File: config.mk
export PLATFORM = asap7
export DESIGN_NAME = wb_timeout_interconnect
export DESIGN_NICKNAME = d
export VERILOG_FILES = /design/src/rtl/wb_timeout_interconnect.sv
export SDC_FILE = /design/constraint.sdc
export NUM_CORES = 1
export LEC_CHECK = 0
export BUFFER_PORTS_ARGS = -buffer_cell BUFx2_ASAP7_75t_R
export CORE_MARGIN = 1.2
export CORE_UTILIZATION = 46
export CORNER = TC
export DETAILED_ROUTE_END_ITERATION = 12
export PLACE_DENSITY_LB_ADDON = 0.25
export SYNTH_ARGS = -nofsm -noshare
export SYNTH_HDL_FRONTEND = slang
export SYNTH_SLANG_ARGS = --single-unit
export TNS_END_PERCENT = 100
File: constraint.sdc
# times in ps, capacitances in fF
create_clock -name clk -period 370 [get_ports clk]
set_input_delay 74 -clock clk [delete_from_list [all_inputs] [get_ports clk]]
set_output_delay 74 -clock clk [all_outputs]
set_load 2 [all_outputs]
File: src/rtl/wb_timeout_interconnect.sv
// Single-master Wishbone interconnect: base-address decode to SLAVES one-hot selects,
// registered request forwarding, and a per-access watchdog so an unacknowledged access always terminates.
module wb_timeout_interconnect #(
    parameter int                    SLAVES     = 5,
    parameter int                    BASE_WIDTH = 24,
    parameter int                    SUB_WIDTH  = 8,
    parameter int                    DATA_WIDTH = 32,
    parameter int                    TIMEOUT    = 255,
    parameter logic [DATA_WIDTH-1:0] ERR_DATA   = 32'hDEADBEEF
) (
    input  logic                             clk,
    input  logic                             rst,
    input  logic [BASE_WIDTH+SUB_WIDTH-1:0]  m_adr_i,
    input  logic [DATA_WIDTH-1:0]            m_dat_i,
    input  logic                             m_we_i,
    input  logic                             m_stb_i,
    input  logic                             m_cyc_i,
    output logic [DATA_WIDTH-1:0]            m_dat_o,
    output logic                             m_ack_o,
    output logic                             m_err_o,
    input  logic [SLAVES*BASE_WIDTH-1:0]     slave_base_i,
    output logic [SUB_WIDTH-1:0]             s_adr_o,
    output logic [DATA_WIDTH-1:0]            s_dat_o,
    output logic                             s_we_o,
    output logic [SLAVES-1:0]                s_cyc_o,
    output logic [SLAVES-1:0]                s_stb_o,
    input  logic [SLAVES*DATA_WIDTH-1:0]     s_dat_i,
    input  logic [SLAVES-1:0]                s_ack_i,
    output logic [15:0]                      timeout_count_o,
    output logic [BASE_WIDTH+SUB_WIDTH-1:0]  last_err_adr_o
);
    localparam int          ADR_WIDTH = BASE_WIDTH + SUB_WIDTH;
    localparam int          SEL_WIDTH = (SLAVES > 1) ? $clog2(SLAVES) : 1;
    localparam logic [15:0] WDOG_LAST = 16'(TIMEOUT - 1);

    typedef enum logic [1:0] {IDLE, DECODE, ACTIVE, RESP} state_t;

    state_t                 r_state;
    state_t                 w_next_state;
    logic [ADR_WIDTH-1:0]   r_adr;
    logic [SEL_WIDTH-1:0]   r_sel;
    logic [15:0]            r_wdog;
    logic                   r_err;

    logic [SLAVES-1:0]      w_match;
    logic                   w_hit;
    logic [SEL_WIDTH-1:0]   w_hit_idx;
    logic [DATA_WIDTH-1:0]  w_s_dat [SLAVES];
    logic                   w_req;
    logic                   w_sel_ack;
    logic                   w_wdog_last;

    genvar gi;
    generate
        for (gi = 0; gi < SLAVES; gi++) begin : g_slave
            assign w_match[gi] = (r_adr[ADR_WIDTH-1 -: BASE_WIDTH] ==
                                  slave_base_i[gi*BASE_WIDTH +: BASE_WIDTH]);
            assign w_s_dat[gi] = s_dat_i[gi*DATA_WIDTH +: DATA_WIDTH];
        end
    endgenerate

    // Scan downwards so the lowest matching index is the one left standing.
    always_comb begin
        w_hit_idx = '0;
        for (int i = SLAVES - 1; i >= 0; i--) begin
            if (w_match[i]) w_hit_idx = SEL_WIDTH'(i);
        end
    end

    assign w_hit       = |w_match;
    assign w_req       = m_cyc_i && m_stb_i;
    assign w_sel_ack   = s_ack_i[r_sel];
    assign w_wdog_last = (r_wdog == WDOG_LAST);

    always_ff @(posedge clk) begin
        if (rst) r_state <= IDLE;
        else     r_state <= w_next_state;
    end

    always_comb begin
        w_next_state = r_state;
        case (r_state)
            IDLE:    if (w_req) w_next_state = DECODE;
            DECODE:  w_next_state = w_hit ? ACTIVE : RESP;
            ACTIVE: begin
                if (!m_cyc_i)                      w_next_state = IDLE;
                else if (w_sel_ack || w_wdog_last) w_next_state = RESP;
            end
            RESP:    w_next_state = IDLE;
            default: w_next_state = IDLE;
        endcase
    end

    // Strobes and acks are decoded from registered state only, so they cannot glitch.
    always_comb begin
        s_cyc_o = '0;
        s_stb_o = '0;
        m_ack_o = 1'b0;
        m_err_o = 1'b0;
        if (r_state == ACTIVE) begin
            for (int i = 0; i < SLAVES; i++) begin
                s_cyc_o[i] = (r_sel == SEL_WIDTH'(i));
                s_stb_o[i] = (r_sel == SEL_WIDTH'(i));
            end
        end
        if (r_state == RESP) begin
            m_ack_o = !r_err;
            m_err_o = r_err;
        end
    end

    always_ff @(posedge clk) begin
        if (rst) begin
            r_adr           <= '0;
            r_sel           <= '0;
            r_wdog          <= '0;
            r_err           <= 1'b0;
            m_dat_o         <= '0;
            s_adr_o         <= '0;
            s_dat_o         <= '0;
            s_we_o          <= 1'b0;
            timeout_count_o <= '0;
            last_err_adr_o  <= '0;
        end else begin
            case (r_state)
                IDLE: begin
                    if (w_req) begin
                        r_adr   <= m_adr_i;
                        s_adr_o <= m_adr_i[SUB_WIDTH-1:0];
                        s_dat_o <= m_dat_i;
                        s_we_o  <= m_we_i;
                    end
                end
                DECODE: begin
                    if (w_hit) begin
                        r_sel  <= w_hit_idx;
                        r_wdog <= '0;
                    end else begin
                        m_dat_o        <= ERR_DATA;
                        r_err          <= 1'b1;
                        last_err_adr_o <= r_adr;
                    end
                end
                ACTIVE: begin
                    if (!m_cyc_i) begin
                        r_wdog <= '0;
                    end else if (w_sel_ack) begin
                        m_dat_o <= w_s_dat[r_sel];
                        r_err   <= 1'b0;
                    end else if (w_wdog_last) begin
                        m_dat_o        <= ERR_DATA;
                        r_err          <= 1'b1;
                        last_err_adr_o <= r_adr;
                        if (timeout_count_o != 16'hFFFF)
                            timeout_count_o <= timeout_count_o + 16'd1;
                    end else begin
                        r_wdog <= r_wdog + 16'd1;
                    end
                end
                default: ;
            endcase
        end
    end
endmodule

== Yosys cells after proc, flatten, opt, wreduce, memory -nomap -nowiden ==
Index checks and enable logic that the tools add are counted.

* Register bits after elaboration: 175
* Logic and storage cells: 93
* Bits of input ports: 354
* Output and inout port bits: 133

* Reduce and logical (&&, ||, !) cells: 14
* Bitwise logic cells: 2
* Add/sub/neg operators: 2
* Muxes and demuxes: 38
* Equality and inequality tests: 24
* $lt $le $gt $ge: 2

{| class="wikitable"
|+ Operators by type and width
! kind !! number
|-
| 32-bit 2-to-1 mux || 10
|-
| 32-bit case mux with 2 select lines || 2
|-
| 24-bit == test || 5
|-
| 32-bit binary-select mux with 3-bit select || 1
|-
| 16-bit 2-to-1 mux || 4
|-
| 16-bit by 1-bit adder with 16-bit output (second input constant) || 2
|-
| 16-bit case mux with 2 select lines || 1
|-
| 16-bit by 8-bit == test with 1-bit output (second input constant) || 1
|-
| 16-bit inequality test (second input constant) || 1
|-
| 3-bit 2-to-1 mux || 5
|-
| 2-bit inequality test (second input constant) || 6
|-
| 3-bit inequality test (second input constant) || 4
|-
| 5-bit AND reduction || 2
|-
| 1-bit 2-to-1 mux || 8
|-
| 2-bit case mux with 4 select lines || 1
|-
| 4-bit AND reduction || 2
|-
| 3-bit by 2-bit == test with 1-bit output (second input constant) || 2
|-
| 2-bit 2-to-1 mux || 3
|-
| 2-bit AND reduction || 3
|-
| 5-bit 2-to-1 mux || 1
|-
| 5-bit OR reduction || 1
|-
| 2-bit == test (second input constant) || 2
|-
| 4-bit greater-or-equal comparator (second input constant) || 1
|-
| 3-bit by 4-bit less-than comparator with 1-bit output (second input constant) || 1
|-
| other kinds (13) || 13
|}

== Depth between registers and ports, before layout ==
Gate-level depths: netlist (run 1).

* Word-level depth: 7
* Depth in mapped cells: 10
* Mapped depth without buffers: 7

== Worst setup path before layout (run 1) ==
OpenSTA, ideal clock, no wires.

* Path kind: register to register
* From: register r_adr[20]
* To: register last_err_adr_o[0]
* Arrival: 356.7 ps
* Cell stages (with the launch flop): 11
* Period minus slack after synthesis: 376.8 ps
* Path slack: -6.8 ps
* Data required time: 349.9 ps
* Setup time: 20.1 ps
* Buffers on the path: 3
* Cells stage by stage: DFFHQNx1 BUFx12f XOR2x2 AND4x1 AND4x2 AOI221x1 AO21x1 BUFx6f BUFx12f NAND2x1 OA211x2

* Cells in the longest elaborated chain, start to end: 4
* Elaborated cells on any way between the ends: 8
* Those cells by class: 6 x eq/ne; 2 x reduce/logical

{| class="wikitable"
|+ RTL lines
! element !! RTL line !! text
|-
| start: declaration || 40 || <nowiki>logic [ADR_WIDTH-1:0] r_adr;</nowiki>
|-
| start signal: assignment || 128 || <nowiki>r_adr <= m_adr_i;</nowiki>
|-
| 24-bit == test || 56 || <nowiki>assign w_match[gi] = (r_adr[ADR_WIDTH-1 -: BASE_WIDTH] ==</nowiki>
|-
| 5-bit OR reduction * || 70 || <nowiki>assign w_hit = |w_match;</nowiki>
|-
| 2-bit inequality test (no line) * || n/a ||
|-
| 5-bit AND reduction (no line) * || n/a ||
|-
| end signal: assignment || 141 || <nowiki>last_err_adr_o <= r_adr;</nowiki>
|-
| end signal: assignment || 153 || <nowiki>last_err_adr_o <= r_adr;</nowiki>
|-
| end: declaration || 30 || <nowiki>output logic [BASE_WIDTH+SUB_WIDTH-1:0] last_err_adr_o</nowiki>
|}

Every way passes the cells marked *; elsewhere a longest branch is shown, timed or not.
A chain may end at the register's enable or synchronous reset.

== Final worst setup path (run 1) ==
* From: register r_adr[12]
* To: register last_err_adr_o[5]

Same word-level chain as after synthesis.

==> impl_metrics.env, run 1 <==
export IMPL_clock_latency_ps=90
export IMPL_status="finished with violations"
export IMPL_vias_in_the_first_global_route=13100
export IMPL_clock_sink_count=167
export IMPL_routed_via_count=13800
export IMPL_die_area_um2=443
export IMPL_synth_sequential_area_ratio=0.304
export IMPL_timing_hold_worst_class="input pin to flip-flop"
export IMPL_wl_m4_um=730
export IMPL_dominantRegCellSynth="DFFHQNx1"
export IMPL_power_per_cell_area_nw_per_um2=8100
export IMPL_hpwl_um=3880
export IMPL_syn_avg_cell_area_um2=0.128
export IMPL_p_leak_uw=0.209
export IMPL_synth_ff_latch_count=167
export IMPL_whs_path_depth=3
export IMPL_reg2regPathDepth=9
export IMPL_synthDominantCellAreaShare=0.304
export IMPL_post_route_drc_count=0
export IMPL_die_w_um=21.1
export IMPL_intPower_uw=1230
export IMPL_violations="negative setup slack"
export IMPL_slew_violations=0
export IMPL_fin_crit_sh=1.05
export IMPL_proportion_of_layout_cells_with_a_drive_suffix_above_1=0.627
export IMPL_m2Wirelength_um=1660
export IMPL_floorplan_initialDensity=0.469
export IMPL_synth_top_cells_by_area="DFFHQNx1, OA211x2, XOR2x2"
export IMPL_core_area_um2=341
export IMPL_multiInputGateArea_um2=95.1
export IMPL_ports_placed_on_the_boundary=487
export IMPL_slew_limit_headroom=0.374
export IMPL_hold_viol_final=0
export IMPL_insertedDiodeCount=0
export IMPL_worstPathMaxFanout=7
export IMPL_design_final_nets=2174
export IMPL_swShare=0.288
export IMPL_placement_setup_worst_slack_ps=-29.4
export IMPL_worst_setup_sp_type="flip-flop"
export IMPL_layout_cells_most_common_list="BUFx2, DFFHQNx1, OA211x2"
export IMPL_wl_per_cell_um=2.45
export IMPL_maxClockFrequency_ghz=2.58
export IMPL_tritoncts_num_buffers=17
export IMPL_post_synth_inst_count=1252
export IMPL_ys_warnings_count=1
export IMPL_tightestPinTransition_ps=200
export IMPL_final_cell_count_no_fill=1969
export IMPL_cts_max_path_buffers=2
export IMPL_yosysUniqueCellTypes=40
export IMPL_quantity_of_i_o_buffers_inserted_on_ports=486
export IMPL_drt_pre_antenna_iters=4
export IMPL_layout_cells_most_common="BUFx2"
export IMPL_cp_data_required_time_ps=442
export IMPL_fp_row_count=68
export IMPL_clk_root_buf="BUFx4"
export IMPL_clkSlewWorstSetupHoldPaths_ps=18
export IMPL_finalSetupViolCount=70
export IMPL_crit_path_end_kind="flip-flop"
export IMPL_drt_iter0_drc=304
export IMPL_die_h_um=21.1
export IMPL_synth_nets=1606
export IMPL_detailroute_wirelength_m3_um=2040
export IMPL_power_sequential_fraction=0.374
export IMPL_drt_total_wl_um=4820
export IMPL_vdd_ir_drop_max_uv=3120
export IMPL_maxCapViolCount=0
export IMPL_grt_remaining_overflow=0
export IMPL_finalWeightedCongestion=0.589
export IMPL_largest_net_degree_at_the_start_of_global_routing=91
export IMPL_power_frac_clock=0.289
export IMPL_grt_pass1_wl_um=6990
export IMPL_tritoncts="built"
export IMPL_synthArstFlopShare=0
export IMPL_hold_slack_ps=9.05
export IMPL_placed_cells=1903
export IMPL_drt_vias_per_instance=7.02
export IMPL_grtUsageTotal=0.126
export IMPL_syn2layout_area_growth_pct=33.6
export IMPL_regArea_um2=48.7
export IMPL_detail_route_antenna_nets=0
export IMPL_ctsHtreeMaxLevel=4
export IMPL_finalWorstPathRequiredPeriod_ps=388
export IMPL_combinational_power_share=0.337
export IMPL_fin_setup_tns_ps=-810
export IMPL_timing_final_ws_setup_ps=-17.9
export IMPL_final_setup_skew_ps=9.54
export IMPL_timing_setup_critical_path_class="flip-flop to flip-flop"
export IMPL_grt_setup_unrepaired="true"
export IMPL_synth_top_area_cell="DFFHQNx1"
export IMPL_fillCellCount=1844
export IMPL_arrival_ps=460
export IMPL_post_synth_instance_area_um2=160
export IMPL_p_sw_uw=498
layer usage:
layer | GRT usage | share of wire
M2 | 0.267 | 0.34
M3 | 0.228 | 0.42
M4 | 0.0708 | 0.15
M5 | 0.0594 | 0.081
M6 | 0 | 0
M7 | 0 | 0
Yosys cell counts (4+ instances only):
master,number
AND2x2,100
AND3x1,16
AND4x1,34
AND5x1,4
AO211x2,4
AO21x1,99
AO221x1,26
AOI211x1,6
AOI21x1,11
BUFx12f,5
BUFx2,79
BUFx4f,6
BUFx6f,20
DFFHQNx1,167
INVx1,142
NAND2x1,117
NOR2x1,11
NOR3x1,4
OA211x2,141
OA21x2,15
OAI21x1,8
OAI22x1,9
OR2x2,17
OR3x1,17
OR4x1,19
OR5x1,4
XNOR2x2,50
XOR2x2,99
final timing paths:
| kind | from | endpoint | slack [ps] |
|---|---|---|---|
| hold / removal | s_dat_i[142] | m_dat_o[14] | 9 |
| setup reg to reg | r_adr[12] | last_err_adr_o[5] | -18 |
| setup / recovery | r_adr[12] | last_err_adr_o[5] | -18 |
| hold reg to reg | m_dat_o[29] | m_dat_o[29] | 51 |
worst max-delay path: stages, from the launching register on:
cell and delay (ps):
DFFHQNx1 58, BUFx6f 26, XNOR2x2 36, OR4x1 39, OR5x1 54, OA222x2 44
AO21x2 42, BUFx6f 30, NAND2x1 12, OA211x2 28
power by group through the flow:
stage	sequential [µW]	combinational, µW	clock [µW]
floorplan	659	386	0
global placement	667	549	0
detailed placement	667	553	0
CTS	648	567	505
global route	649	609	521
finish	648	585	500
kinds of logic after synthesis:
| group | synth area share |
|---|---|
| AND/OR/NAND/NOR | 0.202 |
| AO/OA/AOI/OAI | 0.235 |
| buffers and inverters | 0.107 |
| flip-flops | 0.304 |
| XOR/XNOR | 0.151 |
layout make-up:
| cell class | count | area share |
|---|---|---|
| Clock inverter | 8 | 0.00613 |
| Multi-Input combinational cell | 831 | 0.445 |
| Inverter | 142 | 0.0294 |
| Tap cell | 136 | 0.0185 |
| Clock buffer | 24 | 0.0221 |
| Sequential cell | 167 | 0.228 |
| Timing Repair Buffer | 661 | 0.251 |
flip-flops by register name, summed over array words and instances (netlist names):
register and cells:
last_err_adr_o 32, m_dat_o 32, s_dat_o 32, r_adr 25, r_wdog 16, timeout_count_o 16, s_adr_o 7, r_sel 3
r_state 2, r_err 1, s_we_o 1
through the flow:
stage / util / cell area (µm²) / total power, µW
after floorplan: - / 160 / 1040
after global placement: 0.596 / 203 / 1220
after detailed placement: 0.596 / 203 / 1220
after CTS: 0.619 / 211 / 1720
after global routing: 0.627 / 214 / 1780
final: 0.627 / 214 / 1730
repair_timing:
| item | 4_1_cts | 5_1_grt |
|---|---|---|
| cloned | 5 | 4 |
| setup buffers | 8 | 18 |
| gates resized for setup | 16 | 31 |
| hold buffers | 0 | 0 |
| setup endpoints to repair | 79 | 86 |
| pin swaps | 24 | 34 |
No activity file was read; power rests on OpenSTA's default activity.
==> inputs of run 2 (changes only) <==
Settings changed: BUFFER_PORTS_ARGS -buffer_cell BUFx2_ASAP7_75t_R to -buffer_cell BUFx4_ASAP7_75t_R, CORE_UTILIZATION 46 to 45.
==> run 2 against run 1 <==
  * Largest power group is now combinational logic
  * Design area up 6.5%
  * Core utilization up 2.4 points
  * Sequential share of layout area down 1.4 points
  * Flip-flop and latch count unchanged
  * Critical path depth down 1
  * Critical endpoint is now last_err_adr_o[3]
  * Hold slack better by 6.1 ps
  * The flow still finishes with violations (negative setup slack)
  * Routed wire length up 2.7%
  * Clock power down 9.2%
  * Clock skew down 2.7 ps
  * Register-to-register slack worse by 3 ps
==> impl_metrics.env, run 2 (synthesis gave the netlist of run 1 again) <==
export IMPL_p_sw_uw=502
export IMPL_die_area_um2=452
export IMPL_timing_critical_path_slowest_cell_delay_ps=74
export IMPL_beginning_of_the_critical_path="r_adr[28]"
export IMPL_m2Wirelength_um=1690
export IMPL_floorplan_initialDensity=0.457
export IMPL_ports_placed_on_the_boundary=487
export IMPL_ctsHtreeMaxLevel=4
export IMPL_tritoncts="built"
export IMPL_drt_iter0_drc=311
export IMPL_design_final_nets=2172
export IMPL_status="finished with violations"
export IMPL_crit_path_end_kind="flip-flop"
export IMPL_regArea_um2=48.7
export IMPL_power_sequential_fraction=0.369
export IMPL_detailroute_wirelength_m3_um=2080
export IMPL_final_setup_skew_ps=6.86
export IMPL_maxCapViolCount=0
export IMPL_worst_r2r_endpoint="last_err_adr_o[3]"
export IMPL_hpwl_um=4000
export IMPL_clkSlewWorstSetupHoldPaths_ps=20
export IMPL_combinational_power_share=0.373
export IMPL_wl_per_cell_um=2.52
export IMPL_violations="negative setup slack"
export IMPL_finalWeightedCongestion=0.589
export IMPL_cp_data_required_time_ps=442
export IMPL_insertedDiodeCount=0
export IMPL_fp_row_count=69
export IMPL_biggestRegsByFlops="last_err_adr_o x32, m_dat_o x32, s_dat_o x32"
export IMPL_die_w_um=21.3
export IMPL_postLayoutCoreUtil=0.651
export IMPL_cts_max_path_buffers=2
export IMPL_hold_viol_final=0
export IMPL_fillCellCount=1794
export IMPL_fin_crit_sh=1.06
export IMPL_cp_top_family="compound AO/OA/AOI/OAI gates"
export IMPL_intPower_uw=1250
export IMPL_die_h_um=21.3
export IMPL_wl_m4_um=701
export IMPL_routed_via_count=13800
export IMPL_finalWorstPathRequiredPeriod_ps=391
export IMPL_r2r_slack_ps=-21
export IMPL_timing_hold_worst_class="input pin to flip-flop"
export IMPL_p_leak_uw=0.237
export IMPL_slew_violations=0
export IMPL_multiInputGateArea_um2=95.0
export IMPL_timing_final_ws_setup_ps=-20.9
export IMPL_slew_limit_headroom=0.549
export IMPL_swShare=0.286
export IMPL_worstPathMaxFanout=8
export IMPL_reg2reg_from="r_adr[28]"
export IMPL_cts_hold_buf=0
export IMPL_clk_root_buf="BUFx4"
export IMPL_drt_pre_antenna_iters=5
export IMPL_quantity_of_i_o_buffers_inserted_on_ports=486
export IMPL_layout_cells_most_common_list="BUFx4, DFFHQNx1, OA211x2"
export IMPL_grt_remaining_overflow=0
export IMPL_core_area_um2=350
export IMPL_drt_vias_per_instance=7.03
export IMPL_finalSetupViolCount=79
export IMPL_path_cells="XNOR2x2, OR4x1, OR5x1, OA222x2, AO21x2, BUFx24, NAND2x2, OA211x2"
export IMPL_stdcell_area_um2=228
export IMPL_timing_setup_critical_path_class="flip-flop to flip-flop"
export IMPL_power_per_cell_area_nw_per_um2=7700
export IMPL_layout_cells_most_common="BUFx4"
export IMPL_grt_pass1_wl_um=7300
export IMPL_detail_route_antenna_nets=0
export IMPL_clock_latency_ps=88
export IMPL_crit_end="last_err_adr_o[3]"
export IMPL_worst_path_stages=8
export IMPL_arrival_ps=463
export IMPL_syn2layout_area_growth_pct=42.4
export IMPL_vdd_ir_drop_max_uv=3410
export IMPL_tightestPinTransition_ps=144
export IMPL_worst_setup_sp_type="flip-flop"
export IMPL_post_route_drc_count=0
export IMPL_vias_in_the_first_global_route=13300
export IMPL_proportion_of_layout_cells_with_a_drive_suffix_above_1=0.624
export IMPL_power_frac_clock=0.259
export IMPL_drt_total_wl_um=4950
export IMPL_clock_sink_count=167
export IMPL_largest_net_degree_at_the_start_of_global_routing=68
export IMPL_detailed_place_area_um2=218
export IMPL_grt_setup_unrepaired="true"
export IMPL_maxClockFrequency_ghz=2.56
export IMPL_tritoncts_num_buffers=17
export IMPL_reg2regPathDepth=8
export IMPL_cp_num_buf_inv=1
export IMPL_grtUsageTotal=0.128
export IMPL_critical_path_slowest_cell="DFFHQNx1"
-- run 2: cell count changes in the layout (fill, tap and decap cells not counted), sizes merged --
cell and delta:
AO21 -1, BUF -4, CKINVDC +1, INV +1
-- run 2: worst min path at each step --
stage | startpoint | slack (ps) | to | cells after the start
final | s_dat_i[150] | 15 | m_dat_o[22] | 3
after global routing | s_dat_i[150] | 9 | m_dat_o[22] | 3
after CTS | s_dat_i[150] | 12 | m_dat_o[22] | 3
after global placement | m_dat_o[24] | 52 | m_dat_o[24] | 1
after detailed placement | m_dat_o[20] | 52 | m_dat_o[20] | 1
after floorplan | m_dat_o[14] | 51 | m_dat_o[14] | 1
-- run 2: metrics by stage --
stage / TNS, ps / cells / total power (µW) / worst slack (ps) / hold WS (ps)
after floorplan: -8.60 / 1252 / 1040 / -1.07 / 50.6
after global placement: -1444 / 1906 / 1280 / -29.9 / 51.9
after detailed placement: -1561 / 1906 / 1290 / -32.2 / 51.9
after CTS: -630 / 1955 / 1750 / -15.5 / 11.9
after global routing: -1514 / 1968 / 1800 / -28.1 / 9.46
final: -947 / 1968 / 1750 / -20.9 / 15.2
-- run 2: final cells by class --
class,count,area share
tap,138,0.0177
clock inverter,10,0.00749
multi-input combinational,830,0.417
inverter,142,0.0275
sequential,167,0.214
clock buffer,21,0.0168
timing repair buffer,660,0.300
-- run 2: routing by layer --
layer	share of wire	GRT usage
M2	0.34	0.259
M3	0.42	0.228
M4	0.14	0.0732
M5	0.098	0.0771
M6	0	0
M7	0	0
-- run 2: power by group through the flow --
| stage | combinational, µW | sequential, µW | clock (µW) |
|---|---|---|---|
| finish | 654 | 647 | 454 |
| global route | 679 | 649 | 473 |
| CTS | 645 | 648 | 457 |
| detailed placement | 620 | 666 | 0 |
| global placement | 616 | 666 | 0 |
| floorplan | 386 | 659 | 0 |
-- run 2: what timing repair did --
item,CTS,global route
setup endpoints to repair,85,96
gates cloned,4,5
setup buffers,15,8
gates resized for setup,19,19
pin swaps,50,17
-- run 2: worst min-delay path, stage by stage --
cell,delay [ps]
BUFx4,22
AOI21x1,12
OAI22x1,9
==> inputs of run 3 (changes only) <==
Settings changed: CORE_MARGIN 1.2 to 1.5.
==> run 3 against run 2 <==
  * The flow still finishes with violations (negative setup slack)
  * Cell count up 0.66%
  * Combinational power barely moved
  * Fmax is 0.79% higher
  * Sequential share of layout area decreased by 0.21 points
  * Register-to-register slack improved by 3 ps
  * Critical endpoint is now last_err_adr_o[27]
  * Sequential power hardly changed
  * Design area is 0.99% higher
  * Non-clock buffer count grew 11
  * Critical path type unchanged
==> impl_metrics.env, run 3 (synthesis gave the netlist of run 1 again) <==
export IMPL_grt_pass1_wl_um=7370
export IMPL_intPower_uw=1250
export IMPL_slew_limit_headroom=0.437
export IMPL_insertedDiodeCount=0
export IMPL_die_w_um=21.9
export IMPL_cts_hold_buf=0
export IMPL_clock_latency_ps=88
export IMPL_placed_cells=1911
export IMPL_proportion_of_layout_cells_with_a_drive_suffix_above_1=0.626
export IMPL_p_leak_uw=0.241
export IMPL_layout_cells_most_common_list="BUFx4, DFFHQNx1, OA211x2"
export IMPL_power_sequential_fraction=0.362
export IMPL_slew_violations=0
export IMPL_wl_per_cell_um=2.58
export IMPL_fin_setup_tns_ps=-926
export IMPL_core_area_um2=351
export IMPL_drt_vias_per_instance=7.12
export IMPL_hpwl_um=4100
export IMPL_postLayoutCoreUtil=0.655
export IMPL_r2r_slack_ps=-18
export IMPL_p_sw_uw=532
export IMPL_worstHoldEndpoint="m_dat_o[20]"
export IMPL_floorplan_initialDensity=0.456
export IMPL_finalWeightedCongestion=0.591
export IMPL_die_h_um=21.9
export IMPL_combinational_power_share=0.367
export IMPL_maxClockFrequency_ghz=2.58
export IMPL_crit_path_end_kind="flip-flop"
export IMPL_tightestPinTransition_ps=180
export IMPL_drt_pre_antenna_iters=4
export IMPL_worstPathMaxFanout=8
export IMPL_clk_root_buf="BUFx4"
export IMPL_drt_iter0_drc=340
export IMPL_post_route_drc_count=0
export IMPL_largest_net_degree_at_the_start_of_global_routing=91
export IMPL_cts_max_path_buffers=2
export IMPL_final_setup_skew_ps=7.47
export IMPL_power_per_cell_area_nw_per_um2=7730
export IMPL_quantity_of_i_o_buffers_inserted_on_ports=486
export IMPL_reg2reg_from="r_adr[9]"
export IMPL_design_final_nets=2184
export IMPL_finalWorstPathRequiredPeriod_ps=388
export IMPL_maxCapViolCount=0
export IMPL_clock_sink_count=167
export IMPL_arrival_ps=462
export IMPL_fin_crit_sh=1.05
export IMPL_worst_setup_sp_type="flip-flop"
export IMPL_status="finished with violations"
export IMPL_timing_hold_worst_class="input pin to flip-flop"
export IMPL_fp_row_count=69
export IMPL_hold_viol_final=0
export IMPL_power_frac_clock=0.271
export IMPL_swShare=0.299
export IMPL_layout_cells_most_common="BUFx4"
export IMPL_finalSetupViolCount=69
export IMPL_tritoncts_num_buffers=17
export IMPL_worst_r2r_endpoint="last_err_adr_o[27]"
export IMPL_grtUsageTotal=0.123
export IMPL_reg2regPathDepth=9
export IMPL_syn2layout_area_growth_pct=43.8
export IMPL_drt_total_wl_um=5120
export IMPL_tritoncts="built"
export IMPL_cp_data_required_time_ps=444
export IMPL_whs_path_depth=3
export IMPL_vdd_ir_drop_max_uv=3380
export IMPL_clkSlewWorstSetupHoldPaths_ps=21
export IMPL_routed_via_count=14100
export IMPL_biggestRegsByFlops="last_err_adr_o x32, m_dat_o x32, s_dat_o x32"
export IMPL_grt_setup_unrepaired="true"
export IMPL_ports_placed_on_the_boundary=487
export IMPL_grt_remaining_overflow=0
export IMPL_design_power_total_uw=1780
export IMPL_die_area_um2=478
export IMPL_ctsHtreeMaxLevel=4
export IMPL_detail_route_antenna_nets=0
export IMPL_final_cell_count_no_fill=1981
export IMPL_violations="negative setup slack"
export IMPL_timing_final_ws_setup_ps=-17.8
export IMPL_timing_setup_critical_path_class="flip-flop to flip-flop"
export IMPL_timing_hold_worst_start="s_dat_i[148]"
export IMPL_vias_in_the_first_global_route=13100
run 3: area by class of cell:
| class | instances | area (µm²) |
|---|---|---|
| clock buffer | 18 | 3.48 |
| clock inverter | 14 | 3.25 |
| fill | 1862 | 121 |
| inverter | 142 | 6.28 |
| multi-input combinational | 831 | 94.9 |
| sequential | 167 | 48.7 |
| tap | 138 | 4.02 |
| timing repair buffer | 671 | 69.4 |
run 3: repair_timing:
| action | CTS | global route |
|---|---|---|
| resized for setup | 22 | 28 |
| pin swaps | 5 | 28 |
| endpoints found under the setup margin | 88 | 92 |
| setup buffers | 11 | 16 |
| cloned | 6 | 6 |
run 3: per-layer routing:
layer	part of all wire	wire length (µm)	global-route usage	vias up
M2	0.35	1790	0.258	7291
M6	0	0	0	0
M5	0.095	487	0.0739	2
M1	-	-	-	5410
M4	0.14	732	0.0691	324
M7	0	0	0	-
M3	0.41	2100	0.212	1087
run 3: critical path, stage by stage (launching register included):
cell	delay, ps
DFFHQNx1	65
BUFx3	27
XNOR2x2	35
OR4x1	39
OR4x1	45
OA222x2	45
AO21x2	43
BUFx6f	30
NAND2x1	14
OA211x2	26
run 3: through the flow:
step | cell area, µm² | worst slack, ps | hold WS, ps
2_1_floorplan | 160 | -1.07 | 50.6
3_3_place_gp | 218 | -34.4 | 51.9
3_5_place_dp | 218 | -33.9 | 52.0
4_1_cts | 227 | -13.5 | 10.6
5_1_grt | 230 | -23.7 | 7.14
6_report | 230 | -17.8 | 13.9
run 3: how the worst max path moves through the flow:
stage / slack, ps / to / from
floorplan: -1 / last_err_adr_o[0] / r_adr[20]
global placement: -34 / last_err_adr_o[29] / slave_base_i[39]
detailed placement: -34 / last_err_adr_o[22] / slave_base_i[39]
CTS: -14 / last_err_adr_o[30] / r_adr[9]
global route: -24 / last_err_adr_o[28] / r_adr[9]
finish: -18 / last_err_adr_o[27] / r_adr[9]
run 3: power groups by stage:
stage          Sequential (µW)  Combinational, µW  Clock [µW]
2_1_floorplan              659                386           0
3_3_place_gp               665                615           0
3_5_place_dp               665                620           0
4_1_cts                    645                633         486
5_1_grt                    646                678         504
6_report                   644                653         483
